===== config.mk =====
export PLATFORM = ihp-sg13g2
export DESIGN_NAME = crc16b
export DESIGN_NICKNAME = d
export VERILOG_FILES = /design/src/rtl/crc_pkg.sv /design/src/rtl/crc16_byte_step.sv /design/src/rtl/crc16b.sv
export SDC_FILE = /design/constraint.sdc
export NUM_CORES = 1
export LEC_CHECK = 0
export ABC_AREA = 1
export BUFFER_PORTS_ARGS = -buffer_cell sg13g2_buf_4
export CAP_MARGIN = 10
export CORE_AREA = 22 22 85 88
export CTS_CLUSTER_SIZE = 6
export DETAILED_ROUTE_END_ITERATION = 6
export DIE_AREA = 0 0 107 110
export PLACE_DENSITY = 0.73
export SETUP_SLACK_MARGIN = 0.1
export SLEW_MARGIN = 10
export SYNTH_ARGS = -nofsm -noshare
export SYNTH_HDL_FRONTEND = slang
export SYNTH_SLANG_ARGS = --single-unit

===== constraint.sdc =====
create_clock -name clk -period 0.8 [get_ports clk]
set_input_delay 0.04 -clock clk [delete_from_list [all_inputs] [get_ports clk]]
set_output_delay 0.04 -clock clk [all_outputs]
set_load 0.01 [all_outputs]

===== src/rtl/crc_pkg.sv =====
// rtl/crc_pkg.sv - shared CRC-16 constants and bit-reversal helpers
package crc_pkg;

  localparam logic [15:0] CRC16_CCITT_POLY = 16'h1021;
  localparam logic [15:0] CRC16_CCITT_INIT = 16'hFFFF;

  function automatic logic [7:0] rev8(input logic [7:0] v);
    logic [7:0] r;
    for (int i = 0; i < 8; i++) r[i] = v[7-i];
    return r;
  endfunction

  function automatic logic [15:0] rev16(input logic [15:0] v);
    logic [15:0] r;
    for (int i = 0; i < 16; i++) r[i] = v[15-i];
    return r;
  endfunction

endpackage


===== src/rtl/crc16_byte_step.sv =====
// rtl/crc16_byte_step.sv - combinational fold of one MSB-first byte into a CRC-16
module crc16_byte_step
  import crc_pkg::*;
#(
  parameter logic [15:0] POLY = CRC16_CCITT_POLY
) (
  input  logic [15:0] crc_in,
  input  logic [7:0]  byte_in,
  output logic [15:0] crc_next
);

  logic [15:0] w_c;

  always_comb begin
    w_c = crc_in ^ {byte_in, 8'h00};
    for (int i = 0; i < 8; i++) begin
      w_c = w_c[15] ? ((w_c << 1) ^ POLY) : (w_c << 1);
    end
    crc_next = w_c;
  end

endmodule


===== src/rtl/crc16b.sv =====
// rtl/crc16b.sv - byte-serial CRC-16 generator/checker, one byte per enabled clock
module crc16b
  import crc_pkg::*;
#(
  parameter logic [15:0] POLY   = CRC16_CCITT_POLY,
  parameter logic [15:0] INIT   = CRC16_CCITT_INIT,
  parameter bit          REFIN  = 1'b0,
  parameter bit          REFOUT = 1'b0,
  parameter logic [15:0] XOROUT = 16'h0000
) (
  input  logic        clk,
  input  logic        rst,
  input  logic        crc_en,
  input  logic [7:0]  data_in,
  output logic [15:0] crc_out
);

  logic [15:0] r_crc;
  logic [7:0]  w_d;
  logic [15:0] w_next;

  assign w_d = REFIN ? rev8(data_in) : data_in;

  crc16_byte_step #(.POLY(POLY)) u_step (
    .crc_in   (r_crc),
    .byte_in  (w_d),
    .crc_next (w_next)
  );

  // data_in is only consumed under crc_en, so X on idle cycles never reaches r_crc
  always_ff @(posedge clk) begin
    if (!rst) begin
      r_crc <= INIT;
    end else if (crc_en) begin
      r_crc <= w_next;
    end
  end

  assign crc_out = (REFOUT ? rev16(r_crc) : r_crc) ^ XOROUT;

endmodule


# == Word-level counts from Yosys, hierarchy flattened ==
# Cells that the tools add are included.
# op_classes
bitwise,9
muxes,8
# op_table
op,n
two-way mux 13 bit,8
NOT 3 bit,8
XOR 16 bit,1
# totals
ff_bits,16
inputBits,11
word_cells,18
output_inout_bits,16

# == Longest topological paths before layout ==
# Gate-level depths: netlist of the first run.
# depth
depth_word,17
mapped_depth,7
mapped_depth_nobuf,7

# == Modules after synthesis ==
# From an unflattened synthesis of the first run, not the netlist that was laid out.
# unflattened
hier_cells,135
hier_area_um2,2008.5
# by_module_without_submodules
module,area_per_inst_um2,instances,cells_each
crc16b,1362.6,1,70
crc16_byte_step,645.9,1,65

# == Worst setup path after synthesis of the first run ==
# Ideal clock, no wire load.
# synth_timing
kind,register to register
start,"register r_crc[15], in the netlist crc_out[15]"
end,"register r_crc[12], in the netlist crc_out[12]"
n_path_buf,0
setup_ns,0.120
arrival_ns,0.691
required_time_ns,0.680
path_stages_with_launch,6
setup_slack_ns,-0.011
period_less_slack_ns,0.811
cell_sequence,dfrbpq_1 -> xnor2_1 -> xnor2_1 -> nand2_1 -> nand3_1 -> nand2_1
# synth_via
elab_chain_len,10
# synth_rtl
item,line_no,text
from (decl),crc16b.sv:18,logic [15:0] r_crc;
from (signal assigned),crc16b.sv:35,r_crc <= w_next;
XOR 16 bit (*),crc16_byte_step.sv:15,"w_c = crc_in ^ {byte_in, 8'h00};"
two-way mux 13 bit (*) (7 in a row),crc16_byte_step.sv:17,w_c = w_c[15] ? ((w_c << 1) ^ POLY) : (w_c << 1);
NOT 3 bit (no line),n/a,
two-way mux 13 bit (*),crc16_byte_step.sv:17,
# Every way passes the cells marked *; elsewhere a longest branch is shown, timed or not.
# A chain may end at the register's enable or synchronous reset.

# == Final worst setup path of the first run ==
# layout_timing
start,"register r_crc[15], in the netlist crc_out[15]"
end,"register r_crc[8], in the netlist crc_out[8]"
# layout_via
elab_chain_len,6
# layout_rtl
item,line_no
XOR 16 bit,crc16_byte_step.sv:15
two-way mux 13 bit (5 in a row),crc16_byte_step.sv:17
# Every way passes these cells.

==> results.cfg, run 1 <==
[status]
outcome = complete, but fails checks
violations = negative setup slack

[grt]
grt_max_degree = 9
grt_antenna_before_repair = 0
gr-total-overflow = 0
grt.total_usage = 0.0468
grt_pass1_vias = 985
grt_pass1_wl_um = 5880

[cells_and_area]
final_area_um2 = 2590
diodes = 0
area_growth_pct = 44.9
drive_gt1_frac = 0.312
largest_reg_flops = 16
fin_cells = 199
fin_nets = 209

[floorplanning]
tapCellCount = 0
die_y_um = 110
dieArea_um2 = 11800
row_count = 17
ioPinCount = 27
die_w_um = 107
start_util = 0.443
coreArea_um2 = 4040

[setup_path]
worstSetupEndpointType = flop
cp.required_ns = 0.87
cp.arrival_ns = 0.89
cp_slowest_cell = dfrbpq_2
path_class = flop to flop
crit_chain = xnor2_1, buf_2, nand2_2, nand2_2, nand2_1, nand3_1, nand2_1
cp-start-kind = flop
critPathMaxFanout = 5
cp_slowest_stage_delay_ns = 0.21
path_delay_family = simple AND/OR/NAND/NOR gates
crit_buf_inv = 1

[timing]
layout_min_cycle_time_ns = 0.813
hold_viol = 0
rsz0062_at_grt = yes
finClkSkew_ns = 0.0110
max_clock_freq_ghz = 1.23
final-max-slew-violation-count = 0
relSlewSlack = 0.928
period_share = 1.02
setup_violations = 3
drv_fanout = 0
worst_slack_ns = -0.0133
worst_pin_slew_ns = 0.182

[drt]
wl_um = 3610
via_per_inst = 4.82
drt_iter0_markers = 59
vias = 960
firstDrtPassIters = 4
drc = 0
wl_metal2_um = 2160
avgRoutedWirePerCell_um = 18.1
topRoutingLayerUsed = Metal4
metal3_wirelength_um = 1380
ant_nets = 0
routed-wl-metal4_um = 73

[synthesis]
yosysTopAreaCell = dfrbpq_1
yosysMostFrequentCell = nand2_1
netlist.area_leader.share = 0.438
syn_avg_cell_area_um2 = 14.4
ys_seq_area_frac = 0.438
synth.distinct_cells = 15
yosysWarnings = 1
syn-cell-area_um2 = 1790
netlist_top_cells_count = 27 x nand2_1, 16 x a21oi_1, 16 x dfrbpq_1
postSynthCellCount = 124
ys_ff_latch = 16
ys.flop_type = dfrbpq_1
yosys-top-cells-area = dfrbpq_1 44%, nand2_1 11%, xnor2_1 9.7%, a21oi_1 8.1%, nand3_1 7.6%

[clock_network]
cts.sinks = 16
clockBufferDepth = 2
clk_pin_slew_ns = 0.05
htree_levels = 2
clockRootBuffer = buf_2
holdBufCountCts = 0
clk_latency_ns = 0.20
cts_buffers = 5
cts_tree = built

[power_and_ir_drop]
leakage_nw = 103
power_density_nw_per_um2 = 830
irDropWorstVdd_v = 0.00904

[place]
gp_congestion = 0.467
hpwl_um = 2920
dpl_cell_area_um2 = 2400
io_buffers = 26
place_inst = 179
dpl_worst_slack_ns = -0.0346

[job]
maxCapViolations = 0

[hold_path]
hold_path_class = input port to flop
[stage by stage]
stage                      TNS, ns  utilization  hold slack, ns  power [mW]
final                      -0.0339        0.642          0.0409        2.15
after global routing        -0.633        0.642          0.0323        2.28
after CTS                  -0.0628        0.630          0.0326        2.14
after detailed placement   -0.0696        0.593           0.241        1.74
after global placement    -0.00740        0.593           0.230        1.73
after floorplan                  0            -           0.168        1.50
[cell usage in the layout (no fill, tap or decap), types with 8 or more instances in the layout]
master,count
nand2_2,14
nand3_1,15
buf_2,11
nand2_1,18
dfrbpq_1,8
o21ai_1,8
buf_1,27
xnor2_1,12
inv_1,10
tiehi,16
buf_4,26
dfrbpq_2,8
a21oi_1,14
[per-layer routing]
metal | track usage | vias up
Metal1 | - | 544
Metal2 | 0.123 | 406
Metal3 | 0.0704 | 10
Metal4 | 0 | 0
Metal5 | 0 | -
[cells by family after synthesis]
kind of cell	Yosys count	share of synthesized area
AOI/OAI and AO/OA	24	0.122
other	1	0.00405
and+or+nand+nor	49	0.228
xor gates and xnor gates	19	0.154
buffers and inverters	15	0.0547
DFF	16	0.438
[power breakdown]
group | internal, mW | switching (mW) | total (mW)
clock network | 0.166 | 0.196 | 0.362
registers | 1.13 | 0.0511 | 1.18
logic | 0.310 | 0.301 | 0.611
total | 1.60 | 0.548 | 2.15
[worst paths after layout]
path                from          to  slack [ns]  cells after the start
max          crc_out[15]  crc_out[8]       -0.01                      7
min reg2reg   crc_out[3]  crc_out[3]        0.34                      2
min               crc_en  crc_out[1]        0.04                      2
max reg2reg  crc_out[15]  crc_out[8]       -0.01                      7
[cell type report]
class                           instances  area [um2]
Clock buffer                            8        67.1
Fill cell                             223        1450
Inverter                               11        61.7
Multi-Input combinational cell         92         945
Sequential cell                        16         798
Tie cell                               16         116
Timing Repair Buffer                   56         606
[what timing repair did]
action,CTS,global route
gates resized for setup,5,9
pin swaps,10,10
setup endpoints to repair,15,17
setup buffers,9,3
hold endpoints to repair,0,0
Power figures use the tool's default switching activity.
==> run 2, diff against run 1 <==
--- a/config.mk
+++ b/config.mk
@@ -5,15 +5,16 @@
 export SDC_FILE = /design/constraint.sdc
 export NUM_CORES = 1
 export LEC_CHECK = 0
-export ABC_AREA = 1
+export ABC_AREA = 0
 export BUFFER_PORTS_ARGS = -buffer_cell sg13g2_buf_4
 export CAP_MARGIN = 10
 export CORE_AREA = 22 22 85 88
 export CTS_CLUSTER_SIZE = 6
 export DETAILED_ROUTE_END_ITERATION = 6
 export DIE_AREA = 0 0 107 110
-export PLACE_DENSITY = 0.73
+export PLACE_DENSITY = 0.67
 export SETUP_SLACK_MARGIN = 0.1
+export SKIP_LAST_GASP = 1
 export SLEW_MARGIN = 10
 export SYNTH_ARGS = -nofsm -noshare
 export SYNTH_HDL_FRONTEND = slang
==> run 2 against run 1 <==
The run still ends with negative setup slack unresolved. Sequential cell count did not move. Register-to-register slack got worse by 0.11 ns. Final cell count fell by 17%. Worst setup slack got worse by 0.11 ns. Combinational power rose by 36%. Core utilization fell by 6.1 points. Clock-buffer cell count did not move. Cell area fell by 9.5%. Largest power group unchanged.
==> results.cfg, run 2 <==
[floorplanning]
ioPinCount = 27
tapCellCount = 0
die_w_um = 107
start_util = 0.391
row_count = 17
dieArea_um2 = 11800
coreArea_um2 = 4040
die_y_um = 110

[drt]
wl_um = 3300
drc = 0
firstDrtPassIters = 4
avgRoutedWirePerCell_um = 20.0
metal3_wirelength_um = 1180
via_per_inst = 4.70
routed-wl-metal4_um = 24
ant_nets = 0
drt_iter0_markers = 32
vias = 775
wl_metal2_um = 2100

[timing]
max_clock_freq_ghz = 1.08
worst_pin_slew_ns = 0.193
finClkSkew_ns = 0.00401
relSlewSlack = 0.923
layout_min_cycle_time_ns = 0.924
worst_slack_ns = -0.124
setup_violations = 15
period_share = 1.16
hold_viol = 0
drv_fanout = 0
rsz0062_at_grt = yes
final-max-slew-violation-count = 0

[synthesis]
ys.flop_type = dfrbpq_1
yosysWarnings = 1
ys_seq_area_frac = 0.497
synth.distinct_cells = 14
ys_ff_latch = 16
netlist.area_leader.share = 0.497
netlist_top_cells_count = 16 x dfrbpq_1, 13 x xnor2_1, 11 x xor2_1
yosys-top-cells-area = dfrbpq_1 50%, xnor2_1 12%, xor2_1 10%, a21oi_1 4.6%, nor2b_1 4.6%
yosysMostFrequentCell = dfrbpq_1
syn_avg_cell_area_um2 = 17.2
syn-cell-area_um2 = 1580
yosysTopAreaCell = dfrbpq_1
postSynthCellCount = 92

[setup_path]
cp-startpoint = crc_out[13]
critPathMaxFanout = 3
path_depth = 4
worstSetupEndpointType = flop
r2r-end = crc_out[13]
cp_slowest_cell = xnor2_1
r2r_slack_ns = -0.12
path_class = flop to flop
cp.required_ns = 0.87
r2r_cells = 4
endpoint = crc_out[13]
cp-start-kind = flop
crit_chain = xor2_1, xnor2_1, xor2_1, a21o_1
crit_buf_inv = 0
path_delay_family = XOR/XNOR gates
r2r-start = crc_out[13]
cp_slowest_stage_delay_ns = 0.21
cpMostUsedCell = xor2_1
cp.arrival_ns = 0.99

[cells_and_area]
fin_util = 0.581
largest_reg_flops = 16
fin_cells = 165
n_fill_cell = 231
seq_area_um2 = 791
area_growth_pct = 48.7
drive_gt1_frac = 0.285
fin_nets = 175
final_common_cell = buf_4
multi_input_area_um2 = 744
diodes = 0
final_area_um2 = 2350
most-common-layout-cells = 26 x buf_4, 24 x buf_1, 16 x tiehi

[clock_network]
clockBufferDepth = 2
clk_pin_slew_ns = 0.05
cts_buffers = 5
htree_levels = 2
cts_tree = built
holdBufCountCts = 0
clockRootBuffer = buf_2
cts.sinks = 16
clk_latency_ns = 0.18

[place]
dpl_worst_slack_ns = -0.114
hpwl_um = 2690
gp_congestion = 0.454
place_inst = 150
dpl_cell_area_um2 = 2200
io_buffers = 26

[grt]
grt_pass1_vias = 805
grt_max_degree = 9
gr-total-overflow = 0
grt_antenna_before_repair = 0
grt.total_usage = 0.0421
grt_pass1_wl_um = 5210

[power_and_ir_drop]
power_density_nw_per_um2 = 1040
leakage_nw = 119
irDropWorstVdd_v = 0.00876

[status]
violations = negative setup slack
outcome = complete, but fails checks

[hold_path]
hold_path_class = input port to flop

[job]
maxCapViolations = 0
run 2: power breakdown:
group	total, mW	internal (mW)	switching [mW]
clock network	0.354	0.166	0.188
logic	0.833	0.473	0.361
registers	1.26	1.19	0.0659
run 2: how the worst min path moves through the flow:
stage                      from  slack, ns  cells past startpoint          end
finish                      rst       0.05                      2   crc_out[7]
global route             crc_en       0.04                      2  crc_out[15]
detailed placement          rst       0.25                      2   crc_out[7]
floorplan           crc_out[12]       0.22                      0  crc_out[12]
CTS                         rst       0.04                      2   crc_out[7]
global placement            rst       0.25                      2   crc_out[7]
run 2: per-layer routing:
metal   GRT usage  vias up  part of all wire
Metal4          0        0            0.0073
Metal3     0.0557        4              0.36
Metal5          0        -                 0
Metal2      0.120      337              0.64
Metal1          -      434                 -
run 2: worst register-to-register path, stage delays in order (launching register included):
cell and delay [ns]:
dfrbpq_2 0.20, xor2_1 0.15, xnor2_1 0.21, xor2_1 0.15, a21o_1 0.11
run 2: what timing repair did:
action | CTS | global route
resized for setup | 5 | 6
setup buffers | 3 | 4
endpoints found under the setup margin | 15 | 16
pin swaps | 8 | 5
run 2: layout make-up:
class | instances | share of cell area
Clock buffer | 8 | 0.0286
Timing Repair Buffer | 55 | 0.257
Inverter | 5 | 0.0116
Multi-Input combinational cell | 65 | 0.317
Tie cell | 16 | 0.0495
Sequential cell | 16 | 0.337
run 2: per-stage QoR:
| stage | power, mW | setup TNS (ns) | hold slack, ns |
|---|---|---|---|
| final | 2.44 | -1.02 | 0.0488 |
| after CTS | 2.41 | -0.968 | 0.0428 |
| after floorplan | 1.67 | -0.533 | 0.221 |
| after global placement | 2.01 | -0.526 | 0.250 |
| after global routing | 2.58 | -1.90 | 0.0450 |
| after detailed placement | 2.03 | -0.658 | 0.249 |
run 2: cells by family after synthesis:
family          synth area share
compound gates             0.136
xor+xnor                   0.221
buf+inv                   0.0402
flops                      0.497
other cells              0.00460
simple gates               0.102
==> run 3, diff against run 2 <==
--- a/config.mk
+++ b/config.mk
@@ -12,7 +12,7 @@
 export CTS_CLUSTER_SIZE = 6
 export DETAILED_ROUTE_END_ITERATION = 6
 export DIE_AREA = 0 0 107 110
-export PLACE_DENSITY = 0.67
+export GPL_TIMING_DRIVEN = 0
 export SETUP_SLACK_MARGIN = 0.1
 export SKIP_LAST_GASP = 1
 export SLEW_MARGIN = 10
==> constraint.sdc (replaced) <==
create_clock -name clk -period 1.1 [get_ports clk]
set_input_delay 0.055 -clock clk [delete_from_list [all_inputs] [get_ports clk]]
set_output_delay 0.055 -clock clk [all_outputs]
set_load 0.01 [all_outputs]
==> run 3 against run 2 <==
The flow now finishes without violations. Via count decreased by 6.8%. Core utilization down 3.5 points. Hold slack better by 0.039 ns. Wire length fell by 0.91%. Cell area decreased by 6.1%. Sequential share of layout area is 1.9 points higher. Clock power shrank 37%. First-iteration DRC count is the same. Register-to-register slack gained 0.24 ns. Fmax shrank 6.5%. Final cell count shrank 7.9%. Critical path type unchanged. Critical endpoint unchanged. Largest cell class unchanged. Highest routed layer unchanged.
==> results.cfg, run 3 (same netlist as run 2, synthesis figures left out) <==
[status]
outcome = complete, no violations

[floorplanning]
start_util = 0.391
coreArea_um2 = 4040
die_y_um = 110
ioPinCount = 27
tapCellCount = 0
dieArea_um2 = 11800
row_count = 17
die_w_um = 107

[grt]
grt.total_usage = 0.0421
grt_max_degree = 9
gr-total-overflow = 0
grt_pass1_wl_um = 5130
grt_antenna_before_repair = 0
grt_pass1_vias = 763

[power_and_ir_drop]
sw_frac_of_total = 0.249
leakage_nw = 126
power_frac_seq = 0.544
clkPwrFrac = 0.132
comb_power_share = 0.324
power_density_nw_per_um2 = 763
p_sw_mw = 0.419
p_int_mw = 1.26
irDropWorstVdd_v = 0.00321

[setup_path]
worstSetupEndpointType = flop
cp_slowest_stage_delay_ns = 0.21
r2r-end = crc_out[13]
cp-start-kind = flop
cp.required_ns = 1.18
cp.arrival_ns = 1.07
crit_chain = xor2_1, xnor2_1, xor2_1, a21o_1
r2r_cells = 4
cp_slowest_cell = dfrbpq_2
cpMostUsedCell = xor2_1
r2r-start = crc_out[13]
critPathMaxFanout = 3
path_class = flop to flop
r2r_slack_ns = 0.11

[timing]
max_clock_freq_ghz = 1.01
rsz0062_at_grt = no
final-max-slew-violation-count = 0
period_share = 0.898
worst_pin_slew_ns = 0.196
fin_setup_tns_ns = 0
finClkSkew_ns = 0.00506
layout_min_cycle_time_ns = 0.988
hold_viol = 0
setup_violations = 0
drv_fanout = 0
relSlewSlack = 0.922

[place]
hpwl_um = 2550
dpl_cell_area_um2 = 2060
gp_congestion = 0.481
io_buffers = 24

[drt]
wl_um = 3270
drt_iter0_markers = 32
via_per_inst = 4.75
drc = 0
avgRoutedWirePerCell_um = 21.5
vias = 722
firstDrtPassIters = 2
ant_nets = 0

[hold_path]
min_to = crc_out[8]
holdCritStartpoint = crc_en
hold_path_class = input port to flop
worstHoldPathCells = 2

[job]
maxCapViolations = 0

[clock_network]
clockRootBuffer = buf_2
clk_pin_slew_ns = 0.05
htree_levels = 2
cts_tree = built
clockBufferDepth = 2
cts.sinks = 16
clk_latency_ns = 0.19
cts_buffers = 5
holdBufCountCts = 0

[cells_and_area]
drive_gt1_frac = 0.217
multi_input_area_um2 = 724
area_growth_pct = 39.7
final_area_um2 = 2200
fin_util = 0.546
seq_area_um2 = 786
fin_nets = 165
n_fill_cell = 238
diodes = 0
final_common_cell = buf_4
largest_reg_flops = 16
most-common-layout-cells = 24 x buf_4, 18 x buf_1, 16 x tiehi
==> run 3: cell types whose count changed in the layout (fill, tap and decap cells not counted) <==
| cell | change |
|---|---|
| buf_4 | -2 |
| buf_1 | -6 |
| dfrbpq_2 | -3 |
| nand2_2 | -1 |
| nand2_1 | +1 |
| buf_2 | -5 |
| dfrbpq_1 | +3 |
| a21oi_2 | -3 |
| a21oi_1 | +3 |
==> run 3: repair_timing <==
action,CTS,global route
pin swaps,5,6
resized for setup,0,1
cloned,0,0
hold endpoints to repair,0,0
setup buffers,7,5
setup endpoints to repair,6,5
==> run 3: how the worst max path moves through the flow <==
stage / startpoint / to / cells after the start
finish: crc_out[13] / crc_out[13] / 4
global route: crc_out[13] / crc_out[13] / 4
CTS: crc_out[14] / crc_out[14] / 4
detailed placement: crc_out[15] / crc_out[15] / 4
global placement: crc_out[15] / crc_out[8] / 4
floorplan: crc_out[13] / crc_out[13] / 4
==> run 3: worst max-delay path: cells and delay by family, from the launching register on <==
family         cells  cell delay, ns
AO/OA/AOI/OAI      1            0.13
XOR/XNOR           3            0.54
flip-flops         1            0.21
==> run 3: final cells by class <==
type,count,area share
flip-flops and latches,16,0.356
multi-input cells,65,0.328
repair buffers,40,0.213
tie cells,16,0.0527
clock buffers,5,0.0206
plain buffers,5,0.0165
inverters,5,0.0123
==> run 3: power by group through the flow <==
stage          Clock, mW  Combinational [mW]  Sequential, mW
2_1_floorplan          0               0.282           0.932
3_3_place_gp           0               0.471           0.922
3_5_place_dp           0               0.484           0.925
4_1_cts            0.229               0.528           0.916
5_1_grt            0.251               0.597           0.923
6_report           0.222               0.545           0.916
==> run 3: layer usage <==
metal / wire, um / vias to the layer above / GRT usage
Metal1: - / 414 / -
Metal2: 1870 / 299 / 0.106
Metal3: 1360 / 9 / 0.0666
Metal4: 46 / 0 / 0
Metal5: 0 / - / 0
==> run 3: per-stage QoR <==
step	hold slack (ns)	std cells	setup slack (ns)	total power, mW
after CTS	0.0867	147	0.101	1.67
final	0.0881	152	0.112	1.68
after floorplan	0.241	107	0.170	1.21
after global routing	0.0775	152	0.0758	1.77
after detailed placement	0.287	135	0.0324	1.41
after global placement	0.316	131	0.0669	1.39
